<file path="config.mk">
export PLATFORM = ihp-sg13g2
export DESIGN_NAME = rtc_bus_interface
export DESIGN_NICKNAME = d
export VERILOG_FILES = /design/src/rtl/rtc_bus_interface.sv
export SDC_FILE = /design/constraint.sdc
export NUM_CORES = 1
export LEC_CHECK = 0
export BUFFER_PORTS_ARGS = -buffer_cell sg13g2_buf_1
export CAP_MARGIN = 40
export CORE_ASPECT_RATIO = 1.5
export CORE_MARGIN = 25
export CORE_UTILIZATION = 40
export DETAILED_ROUTE_END_ITERATION = 8
export GPL_TIMING_DRIVEN = 1
export HOLD_SLACK_MARGIN = 0.15
export PLACE_DENSITY_LB_ADDON = 0.15
export SLEW_MARGIN = 30
export SYNTH_ARGS = -nofsm -noshare
export SYNTH_HDL_FRONTEND = slang
export SYNTH_SLANG_ARGS = --single-unit
</file>
<file path="constraint.sdc">
create_clock -name clock -period 3.76 [get_ports clock]
set_input_delay 0.752 -clock clock [delete_from_list [all_inputs] [get_ports clock]]
set_output_delay 0.752 -clock clock [all_outputs]
set_load 0.02 [all_outputs]
</file>
<file path="src/rtl/rtc_bus_interface.sv">
// Bus stage between the RTC control FSM and the multiplexed A/D pad: sequences one
// address strobe and one data strobe per request and reports completion with a pulse.
module rtc_bus_interface #(
    parameter int T_STB = 8,
    parameter int T_REC = 4
) (
    input  logic       clock,
    input  logic       reset,
    input  logic       win,
    input  logic       rin,
    input  logic [7:0] address,
    input  logic [7:0] data_wr,
    input  logic [7:0] ad_in,
    output logic [7:0] ad_out,
    output logic       ad_oe,
    output logic       cs_n,
    output logic       rd_n,
    output logic       wr_n,
    output logic       a_d,
    output logic       donew,
    output logic       doner,
    output logic [7:0] data_rd
);

    typedef enum logic [2:0] {
        IDLE,
        ADDR_STB,
        ADDR_REC,
        DATA_STB,
        DATA_REC,
        DONE
    } state_t;

    localparam logic [7:0] STB_LOAD = 8'(T_STB - 1);
    localparam logic [7:0] REC_LOAD = 8'(T_REC - 1);

    state_t     state;
    logic [7:0] count;
    logic       op_write;
    logic [7:0] data_q;

    // Every output is registered and set on the edge that enters the phase it belongs to,
    // so each phase lasts exactly count+1 cycles and reset clears the pins immediately.
    always_ff @(posedge clock or posedge reset) begin
        if (reset) begin
            state    <= IDLE;
            count    <= 8'd0;
            op_write <= 1'b0;
            data_q   <= 8'd0;
            ad_out   <= 8'd0;
            ad_oe    <= 1'b0;
            cs_n     <= 1'b1;
            rd_n     <= 1'b1;
            wr_n     <= 1'b1;
            a_d      <= 1'b1;
            donew    <= 1'b0;
            doner    <= 1'b0;
            data_rd  <= 8'd0;
        end else begin
            donew <= 1'b0;
            doner <= 1'b0;
            case (state)
                IDLE: begin
                    cs_n  <= 1'b1;
                    rd_n  <= 1'b1;
                    wr_n  <= 1'b1;
                    ad_oe <= 1'b0;
                    // win wins when both enables are up; the address goes out with wr_n
                    // for reads as well.
                    if (win || rin) begin
                        op_write <= win;
                        data_q   <= data_wr;
                        ad_out   <= address;
                        ad_oe    <= 1'b1;
                        a_d      <= 1'b0;
                        cs_n     <= 1'b0;
                        wr_n     <= 1'b0;
                        count    <= STB_LOAD;
                        state    <= ADDR_STB;
                    end
                end
                ADDR_STB: begin
                    if (count == 8'd0) begin
                        cs_n  <= 1'b1;
                        wr_n  <= 1'b1;
                        count <= REC_LOAD;
                        state <= ADDR_REC;
                    end else begin
                        count <= count - 8'd1;
                    end
                end
                ADDR_REC: begin
                    if (count == 8'd0) begin
                        a_d   <= 1'b1;
                        cs_n  <= 1'b0;
                        count <= STB_LOAD;
                        state <= DATA_STB;
                        if (op_write) begin
                            ad_oe  <= 1'b1;
                            ad_out <= data_q;
                            wr_n   <= 1'b0;
                        end else begin
                            ad_oe <= 1'b0;
                            rd_n  <= 1'b0;
                        end
                    end else begin
                        count <= count - 8'd1;
                    end
                end
                DATA_STB: begin
                    if (count == 8'd0) begin
                        if (!op_write) begin
                            data_rd <= ad_in;
                        end
                        cs_n  <= 1'b1;
                        rd_n  <= 1'b1;
                        wr_n  <= 1'b1;
                        count <= REC_LOAD;
                        state <= DATA_REC;
                    end else begin
                        count <= count - 8'd1;
                    end
                end
                DATA_REC: begin
                    if (count == 8'd0) begin
                        ad_oe <= 1'b0;
                        donew <= op_write;
                        doner <= ~op_write;
                        state <= DONE;
                    end else begin
                        count <= count - 8'd1;
                    end
                end
                DONE: begin
                    state <= IDLE;
                end
                default: begin
                    state <= IDLE;
                end
            endcase
        end
    end

endmodule

</file>
* After elaboration in Yosys (flattened, before gate mapping)
Cells that the tools add are included.
Word-level totals: register bits 43, word-level logic and storage cells 82, output and inout port bits 23, input port bits 28
Cells by class: add/sub/neg operators 1, bitwise operators 1, mux-type cells 35, eq/ne operators 13, reduce and logical (&&, ||, !) cells 19
Operator list (count):
- 8-bit two-way mux | 7
- 8-bit case mux with 4 select lines | 1
- 2-bit inequality test (second input constant) | 8
- 8-bit case mux with 2 select lines | 1
- 1-bit two-way mux | 15
- 3-bit two-way mux | 5
- 3-bit case mux with 5 select lines | 1
- 3-bit AND reduction | 5
- 1-bit case mux with 3 select lines | 4
- 4-bit AND reduction | 3
- 3-bit nonzero test | 3
- 8-bit zero test | 1
- 8-bit by 1-bit subtractor with 8-bit output (second input constant) | 1
- 3-bit by 2-bit == test with 1-bit output (second input constant) | 2
- 5-bit AND reduction | 1
- 4-bit nonzero test | 1
- 3-bit by 1-bit == test with 1-bit output (second input constant) | 1
- 3-bit == test (second input constant) | 1
- 3-bit zero test | 1
- 2-bit by 1-bit inequality test with 1-bit output (second input constant) | 1
- 1-bit case mux with 2 select lines | 1
- 2-bit AND reduction | 1
- 2-bit nonzero test | 1
- 2-bit OR reduction | 1
- other kinds (2) | 2

* Logic depth before layout (Yosys ltp)
Gate-level depths: netlist (run 1).
depth after elaboration 4, mapped depth 6

* Worst setup path after synthesis (run 1)
Ideal clock, no wire load.
path kind in2reg, from input port win, to register ad_out[0], stages 5, arrival 1.373 ns, data required time 3.642 ns, buffers on the path 1, path slack 2.269 ns, cell sequence nor2_1 nor2_1 a21o_1 buf_2 mux2_1
On the way: longest elaborated chain between the ends 3
RTL lines:
- start: declaration | RTL line 9 | input logic win,
- 1-bit logical OR | RTL line 70 | if (win || rin) begin
- 2-bit inequality test (no line)
- 4-bit AND reduction (no line)
- end signal: assignment | RTL line 73 | ad_out <= address;
- end signal: assignment | RTL line 100 | ad_out <= data_q;
- end: declaration | RTL line 14 | output logic [7:0] ad_out,
No other way between the ends. A chain may end at the register's enable or synchronous reset.

* Worst setup path after layout (run 1)
from input port win, to register ad_out[6]
The elaborated chain is that of the path after synthesis.

==> flow_summary.yaml, run 1 <==
run:
  cap_violations: 0
synth:
  ys_seq_area_share_pct: 53.1
  syn_area_per_cell_um2: 18.9
  synth.most_common_cell: "dfrbpq_1"
  syn_nets: 238
  postSynthCellCount: 210
  ys_top_cells_by_area: "dfrbpq_1 53%, mux2_1 16%, nor2_1 3.7%, o21ai_1 3.0%, nor3_1 2.7%"
  synth_area_mm2: 0.00397
  yosysWarnings: 1
  yosys_most_used_dff: "dfrbpq_1"
  netlist_top_cells_count: "43 x dfrbpq_1, 34 x mux2_1, 20 x nor2_1"
  synth.distinct_cells: 27
  ys_ff_latch: 43
  yosysTopAreaCellShare_pct: 53.1
  synth_top_area_cell: "dfrbpq_1"
floorplan:
  tap-cell-count: 0
  rows: 31
  start_util_pct: 42.0
  die-area_mm2: 0.0226
  die_w_um: 131
  die_y_um: 172
  core_area_mm2: 0.00945
  pin_count: 51
sta:
  slew_viol_final: 0
  rsz0062_at_grt: "no"
  relSlewSlack_pct: 84.6
  drv_fanout: 0
  setup_viol: 0
  fmax_mhz: 599
  tightest_slew_ns: 0.386
  fin_crit_sh_pct: 44.4
  finalSetupTns_ns: 0
  period_needed_ns: 1.67
  worst_slack_ns: 2.09
  fin_skew_ns: 0.00566
  hold_ws_ns: 0.316
  hold_violations: 0
setup_path:
  reg2reg_to: "ad_out[6]$_DFFE_PP0P_"
  critPathLaunchType: "input port"
  rrSetupSlack_ns: 2.25
  crit_required_ns: 3.87
  rr_startpoint: "state[0]$_DFFE_PP0P_"
  worstPathArrival_ns: 1.78
  crit_type: "in2reg"
  path_max_fanout: 8
  cp-end-kind: "flip-flop"
  reg2reg_depth: 5
placed_design:
  dp_cells: 264
  dp_slack_ns: 1.83
  dp_hpwl_mm: 6.10
  place_congestion: 0.534
  port-buffer-count: 50
final_layout:
  fillerInstances: 565
  areaGrowthSynthToFinish_pct: 12.8
  final_cell_count_no_fill: 278
  final_nets: 303
  drive_above_1_share_pct: 4.32
  ff_latch_area_mm2: 0.00211
  antenna_cells: 0
  multi_input_area_mm2: 0.00166
route:
  drtAntennaViolNets: 0
  wl_per_cell_um: 27.2
  via_count: 1700
  viasPerCell: 6.12
  firstDrtPassIters: 4
  drt_first_iter_violations: 95
  drc_errors: 0
  drt_wl_total_mm: 7.57
clock_network:
  cts-buffers-inserted: 9
  cts_setup_buffers: 0
  cts_sinks: 43
  cts_tree: "done"
  cts_hold_buf: 0
  ctsResizeCount: 0
  cts_max_path_buffers: 2
  htree_num_levels: 3
  clkLatencyLatePin_ns: 0.23
  clk_pin_slew_ns: 0.04
  cts-root-buf: "buf_4"
power_and_ir_drop:
  powerDensity_mw_per_mm2: 374
  ir_worst_vdd_mv: 1.35
  p_leak_nw: 329
grt:
  antenna_found_initial: 0
  grt_use_total_pct: 4.73
  overflow: 0
  grt_pass1_wl_mm: 11.7
  grt_max_degree: 9
  grt_pass1_vias: 1776
min_path:
  worstHoldPathCells: 1
  hp-start: "ad_out[2]$_DFFE_PP0P_"
  min_to: "ad_out[2]$_DFFE_PP0P_"
  min_path_type: "reg2reg"
run_status:
  run_status: "completed"
-- state kept, by name, indices dropped and copies added (netlist names), 3 cells and up --
register / count
count: 8
ad_out: 8
data_q: 8
state: 3
data_rd: 8
-- per-stage QoR --
step | util, % | power [mW] | instance area [µm²]
floorplan | - | 1.35 | 3970
global placement | 45.7 | 1.50 | 4320
detailed placement | 45.7 | 1.50 | 4320
CTS | 47.4 | 1.69 | 4470
global route | 47.4 | 1.77 | 4470
finish | 47.4 | 1.67 | 4470
-- final cells by class --
type | instances | area share (%)
clock buffer | 9 | 2.92
clock inverter | 5 | 0.608
inverter | 13 | 1.58
multi-input combinational | 142 | 37.1
sequential | 43 | 47.1
timing repair buffer | 66 | 10.7
-- report_power, final --
group | total [mW] | internal, mW | switching (mW)
registers | 0.953 | 0.877 | 0.0758
logic | 0.528 | 0.237 | 0.291
clock network | 0.191 | 0.0918 | 0.0992
-- placed cells by master, fill, tap and decap left out --
| master | synthesis | routed |
|---|---|---|
| a21o_1 | 1 | 1 |
| a21oi_1 | 11 | 11 |
| a221oi_1 | 5 | 5 |
| a22oi_1 | 4 | 4 |
| and2_1 | 1 | 1 |
| buf_1 | 8 | 66 |
| buf_4 | 1 | 9 |
| dfrbpq_1 | 43 | 43 |
| inv_1 | 13 | 18 |
| mux2_1 | 34 | 34 |
| nand2_1 | 7 | 7 |
| nand2b_1 | 4 | 4 |
| nand3_1 | 2 | 2 |
| nand4_1 | 1 | 1 |
| nor2_1 | 20 | 20 |
| nor2_2 | 1 | 1 |
| nor2b_1 | 2 | 2 |
| nor3_1 | 12 | 12 |
| nor3_2 | 2 | 2 |
| nor4_1 | 9 | 9 |
| o21ai_1 | 13 | 13 |
| or2_1 | 4 | 4 |
| or3_1 | 5 | 5 |
| or4_1 | 2 | 2 |
| xnor2_1 | 2 | 2 |
-- worst max-delay path: stages --
cell and delay (ns):
buf_1 0.07, nor2_1 0.10, nor2_1 0.33, a21o_1 0.31, mux2_1 0.21
-- how the worst max path moves through the flow --
| stage | start | end | slack [ns] |
|---|---|---|---|
| 6_report | win | ad_out[6]$_DFFE_PP0P_ | 2.09 |
| 3_3_place_gp | win | ad_out[5]$_DFFE_PP0P_ | 1.90 |
| 4_1_cts | win | ad_out[6]$_DFFE_PP0P_ | 2.08 |
| 5_1_grt | win | ad_out[5]$_DFFE_PP0P_ | 1.99 |
| 3_5_place_dp | win | ad_out[6]$_DFFE_PP0P_ | 1.83 |
| 2_1_floorplan | reset | a_d$_DFFE_PP1P_ | 2.05 |
-- layer usage --
layer   wire length, µm  vias up  track usage [%]
Metal1                -      912                -
Metal2             4200      763             12.7
Metal3             3240       25             6.96
Metal4              128        0                0
Metal5                0        -                0
-- cell families (layout without fill, tap and decap cells) --
logic type	Yosys count	after routing	share of synthesized area, %
AO/OA/AOI/OAI	34	34	8.73
XOR/XNOR	2	2	0.732
buffers and inverters	25	93	5.03
flip-flops	43	43	53.1
multiplexers	34	34	15.6
AND/OR/NAND/NOR	72	72	16.8
(Power assumes the default switching activity.)
==> run 2: changes to the inputs <==
--- a/config.mk
+++ b/config.mk
@@ -5,6 +5,7 @@
 export SDC_FILE = /design/constraint.sdc
 export NUM_CORES = 1
 export LEC_CHECK = 0
+export ABC_AREA = 1
 export BUFFER_PORTS_ARGS = -buffer_cell sg13g2_buf_1
 export CAP_MARGIN = 40
 export CORE_ASPECT_RATIO = 1.5
==> constraint.sdc (replaced) <==
create_clock -name clock -period 1.67 [get_ports clock]
set_input_delay 0.334 -clock clock [delete_from_list [all_inputs] [get_ports clock]]
set_output_delay 0.334 -clock clock [all_outputs]
set_load 0.02 [all_outputs]
==> flow_summary.yaml, run 2 <==
route:
  drt-metal2-wl_mm: 4.45
  drt_first_iter_violations: 71
  via_count: 1739
  metal3_length_mm: 2.81
  wl_metal4_um: 65
  firstDrtPassIters: 4
  wl_per_cell_um: 21.8
  drtAntennaViolNets: 0
  highest_layer: "Metal4"
  drc_errors: 0
  drt_wl_total_mm: 7.32
  viasPerCell: 5.19
synth:
  ys_top_cells_by_area: "dfrbpq_1 55%, nand2_1 15%, o21ai_1 6.6%, inv_1 4.9%, nor2_1 3.4%"
  yosysTopAreaCellShare_pct: 54.6
  ys_ff_latch: 43
  synth_area_mm2: 0.00386
  yosys_most_used_dff: "dfrbpq_1"
  postSynthCellCount: 259
  netlist_top_cells_count: "79 x nand2_1, 43 x dfrbpq_1, 35 x inv_1"
  synth.most_common_cell: "nand2_1"
  yosysWarnings: 1
  ys_seq_area_share_pct: 54.6
  syn_area_per_cell_um2: 14.9
  syn_nets: 287
  synth_top_area_cell: "dfrbpq_1"
  synth.distinct_cells: 24
floorplan:
  tap-cell-count: 0
  die_y_um: 170
  start_util_pct: 41.3
  die-area_mm2: 0.0222
  core_area_mm2: 0.00934
  rows: 31
  die_w_um: 130
  pin_count: 51
sta:
  period_needed_ns: 1.45
  worst_slack_ns: 0.221
  fmax_mhz: 690
  relSlewSlack_pct: 89.9
  hold_violations: 0
  rsz0062_at_grt: "no"
  fin_skew_ns: 0.00464
  slew_viol_final: 0
  tightest_slew_ns: 0.252
  setup_viol: 0
  finalSetupTns_ns: 0
  drv_fanout: 0
  fin_crit_sh_pct: 86.8
  hold_ws_ns: 0.263
min_path:
  min_path_type: "in2reg"
clock_network:
  clkLatencyLatePin_ns: 0.23
  cts_sinks: 43
  cts_tree: "done"
  cts_max_path_buffers: 2
  cts-root-buf: "buf_4"
  clk_pin_slew_ns: 0.05
  ctsResizeCount: 0
  htree_num_levels: 3
  cts_hold_buf: 0
  cts-buffers-inserted: 9
  cts_setup_buffers: 0
placed_design:
  dp_hpwl_mm: 5.95
  dp_slack_ns: 0.233
  place_congestion: 0.514
  dp_cells: 321
  port-buffer-count: 50
grt:
  overflow: 0
  grt_max_degree: 9
  grt_use_total_pct: 4.76
  antenna_found_initial: 0
  grt_pass1_wl_mm: 11.5
  grt_pass1_vias: 1773
final_layout:
  drive_above_1_share_pct: 5.37
  areaGrowthSynthToFinish_pct: 14.0
  final_cell_mix: "79 x nand2_1, 68 x buf_1, 43 x dfrbpq_1"
  final_nets: 360
  post-route-util_pct: 47.1
  final_common_cell: "nand2_1"
  final_cell_count_no_fill: 335
  fillerInstances: 594
  antenna_cells: 0
setup_path:
  crit_type: "reg2reg"
  critPathLaunchType: "flip-flop"
  cp_slowest_cell: "dfrbpq_1"
  cp-end-kind: "flip-flop"
  max_stage_delay_ns: 0.21
  worstPathArrival_ns: 1.55
  rrSetupSlack_ns: 0.22
  path_buf_inv: 1
  path_max_fanout: 8
  crit_required_ns: 1.77
  path_cells: "nor2_2 -> nand3_1 -> nor3_2 -> nand2_2 -> nor2_2 -> nand3_1 -> buf_1 -> o21ai_1"
  cp_top_family: "simple AND/OR/NAND/NOR gates"
power_and_ir_drop:
  ir_worst_vdd_mv: 7.82
  powerDensity_mw_per_mm2: 868
  p_leak_nw: 320
run_status:
  run_status: "completed"
run:
  cap_violations: 0
run 2: kinds of logic (layout without fill, tap and decap cells):
| group | after synthesis | count (layout) | share of synthesized area [%] |
|---|---|---|---|
| buffers and inverters | 44 | 120 | 8.52 |
| AND/OR/NAND/NOR | 126 | 126 | 25.6 |
| XOR/XNOR | 1 | 1 | 0.376 |
| AO/OA/AOI/OAI | 45 | 45 | 10.8 |
| flip-flops | 43 | 43 | 54.6 |
run 2: metrics by stage:
| stage | power (mW) | instance area (µm²) |
|---|---|---|
| 3_3_place_gp | 3.41 | 4240 |
| 3_5_place_dp | 3.42 | 4240 |
| 5_1_grt | 4.08 | 4400 |
| 2_1_floorplan | 3.04 | 3860 |
| 6_report | 3.82 | 4400 |
| 4_1_cts | 3.86 | 4400 |
run 2: final timing paths:
check | depth (start not counted) | start | to
setup / recovery | 8 | count[0]$_DFFE_PP0P_ | data_rd[2]$_DFFE_PP0P_
hold / removal | 3 | data_wr[2] | data_q[2]$_DFFE_PP0P_
setup reg to reg | 8 | count[0]$_DFFE_PP0P_ | data_rd[2]$_DFFE_PP0P_
hold reg to reg | 1 | op_write$_DFFE_PP0P_ | doner$_DFF_PP0_
max in group asynchronous | 4 | reset | a_d$_DFFE_PP1P_
min in group asynchronous | 2 | reset | count[2]$_DFFE_PP0P_
run 2: tightest hold or removal path, cell delays in order:
cell and delay [ns]:
buf_1 0.05, nand2_1 0.04, o21ai_1 0.04
run 2: power breakdown:
part / switching (mW) / total (mW) / internal, mW
Combinational: 0.782 / 1.22 / 0.435
Sequential: 0.153 / 2.16 / 2.01
Clock: 0.232 / 0.439 / 0.207
Total: 1.17 / 3.82 / 2.65
run 2: metal layers:
metal   track usage, %  vias to the layer above
Metal5               0                        -
Metal4               0                        0
Metal3            6.46                       13
Metal2            13.5                      726
Metal1               -                     1000
run 2: area by class of cell:
cell class	instances	area, µm²	share of cell area (%)
clock buffer	9	131	2.97
clock inverter	5	27.2	0.619
inverter	35	191	4.33
multi-input combinational	172	1420	32.3
sequential	43	2110	47.9
timing repair buffer	71	521	11.8
==> run 3: changes to the inputs <==
--- a/config.mk
+++ b/config.mk
@@ -15,6 +15,7 @@
 export GPL_TIMING_DRIVEN = 1
 export HOLD_SLACK_MARGIN = 0.15
 export PLACE_DENSITY_LB_ADDON = 0.15
+export RECOVER_POWER = 100
 export SLEW_MARGIN = 30
 export SYNTH_ARGS = -nofsm -noshare
 export SYNTH_HDL_FRONTEND = slang
==> flow_summary.yaml, run 3 (synthesized netlist as in run 2, its figures left out) <==
setup_path:
  crit_type: "reg2reg"
  path_max_fanout: 8
  cp_slowest_cell: "dfrbpq_1"
  path_cells: "nor2_2 -> nand3_1 -> nor3_2 -> nand2_2 -> nor2_2 -> nand3_1 -> buf_1 -> o21ai_1"
  path_buf_inv: 1
  cp_top_family: "simple AND/OR/NAND/NOR gates"
  max_stage_delay_ns: 0.21
  rrSetupSlack_ns: 0.22
  crit_required_ns: 1.77
  cp-end-kind: "flip-flop"
  reg2reg_depth: 8
  worstPathArrival_ns: 1.54
  cp.depth: 8
  critPathLaunchType: "flip-flop"
grt:
  grt_pass1_vias: 1773
  grt_pass1_wl_mm: 11.5
  grt_use_total_pct: 4.76
  overflow: 0
  grt_max_degree: 9
  antenna_found_initial: 0
final_layout:
  final_common_cell: "nand2_1"
  final_cell_count_no_fill: 335
  final_nets: 360
  antenna_cells: 0
  drive_above_1_share_pct: 3.88
  final_cell_mix: "81 x nand2_1, 71 x buf_1, 43 x dfrbpq_1"
  ff_latch_area_mm2: 0.00211
  areaGrowthSynthToFinish_pct: 13.7
  multi_input_area_mm2: 0.00141
  fillerInstances: 597
clock_network:
  cts_sinks: 43
  cts_hold_buf: 0
  cts-buffers-inserted: 9
  clkLatencyLatePin_ns: 0.23
  cts-root-buf: "buf_4"
  clk_pin_slew_ns: 0.05
  ctsResizeCount: 0
  htree_num_levels: 3
  cts_setup_buffers: 0
  cts_max_path_buffers: 2
  cts_tree: "done"
floorplan:
  start_util_pct: 41.3
  rows: 31
  pin_count: 51
  tap-cell-count: 0
  core_area_mm2: 0.00934
  die-area_mm2: 0.0222
  die_y_um: 170
  die_w_um: 130
route:
  firstDrtPassIters: 4
  wl_per_cell_um: 21.8
  drt_first_iter_violations: 67
  drc_errors: 0
  viasPerCell: 5.19
  via_count: 1738
  drt_wl_total_mm: 7.30
  drtAntennaViolNets: 0
power_and_ir_drop:
  p_leak_nw: 320
  ir_worst_vdd_mv: 7.83
  powerDensity_mw_per_mm2: 869
placed_design:
  port-buffer-count: 50
  dp_hpwl_mm: 5.95
  dp_slack_ns: 0.233
  place_congestion: 0.514
  dp_cells: 321
sta:
  fin_skew_ns: 0.00622
  period_needed_ns: 1.45
  setup_viol: 0
  worst_slack_ns: 0.223
  fmax_mhz: 691
  finalSetupTns_ns: 0
  tightest_slew_ns: 0.251
  fin_crit_sh_pct: 86.6
  slew_viol_final: 0
  drv_fanout: 0
  relSlewSlack_pct: 90.0
  hold_violations: 0
  rsz0062_at_grt: "no"
run_status:
  run_status: "completed"
run:
  cap_violations: 0
min_path:
  worstHoldPathCells: 3
  min_path_type: "in2reg"
==> run 3: cell count changes in the layout (fill, tap and decap cells not counted) <==
cell and delta:
buf_1 +3, buf_2 -3, nand2_1 +2, nand2_2 -2
==> run 3: metal layers <==
layer | wire (µm) | part of all wire (%) | global-route usage [%]
Metal3 | 2830 | 39 | 6.46
Metal2 | 4380 | 60 | 13.5
Metal4 | 79 | 1.1 | 0
Metal5 | 0 | 0 | 0
==> run 3: cell type report <==
type	instances	area share [%]
clock buffer	9	2.98
sequential	43	48.1
clock inverter	5	0.621
timing repair buffer	71	11.8
multi-input combinational	172	32.2
inverter	35	4.35
==> run 3: power breakdown <==
| part | internal [mW] | switching, mW |
|---|---|---|
| Clock | 0.207 | 0.232 |
| Combinational | 0.432 | 0.778 |
| Sequential | 2.01 | 0.153 |
==> run 3: worst min-delay path, delay by kind of cell <==
family          cells  cell delay, ns
simple gates        1            0.04
compound gates      1            0.04
buf+inv             1            0.05
==> run 3: final timing paths <==
check / from / end
worst min register to register: op_write$_DFFE_PP0P_ / doner$_DFF_PP0_
max in group asynchronous: reset / state[2]$_DFFE_PP0P_
worst max-delay path: count[0]$_DFFE_PP0P_ / data_rd[2]$_DFFE_PP0P_
worst min-delay path: data_wr[2] / data_q[2]$_DFFE_PP0P_
min in group asynchronous: reset / count[2]$_DFFE_PP0P_
worst max register to register: count[0]$_DFFE_PP0P_ / data_rd[2]$_DFFE_PP0P_
==> run 3: through the flow <==
stage               total power [mW]  cell area (µm²)  utilization, %  hold slack, ns
floorplan                       3.04             3860               -           0.249
global placement                3.41             4240            45.4           0.275
detailed placement              3.42             4240            45.4           0.271
CTS                             3.86             4400            47.1           0.252
global route                    4.08             4380            46.9           0.247
finish                          3.81             4380            46.9           0.264
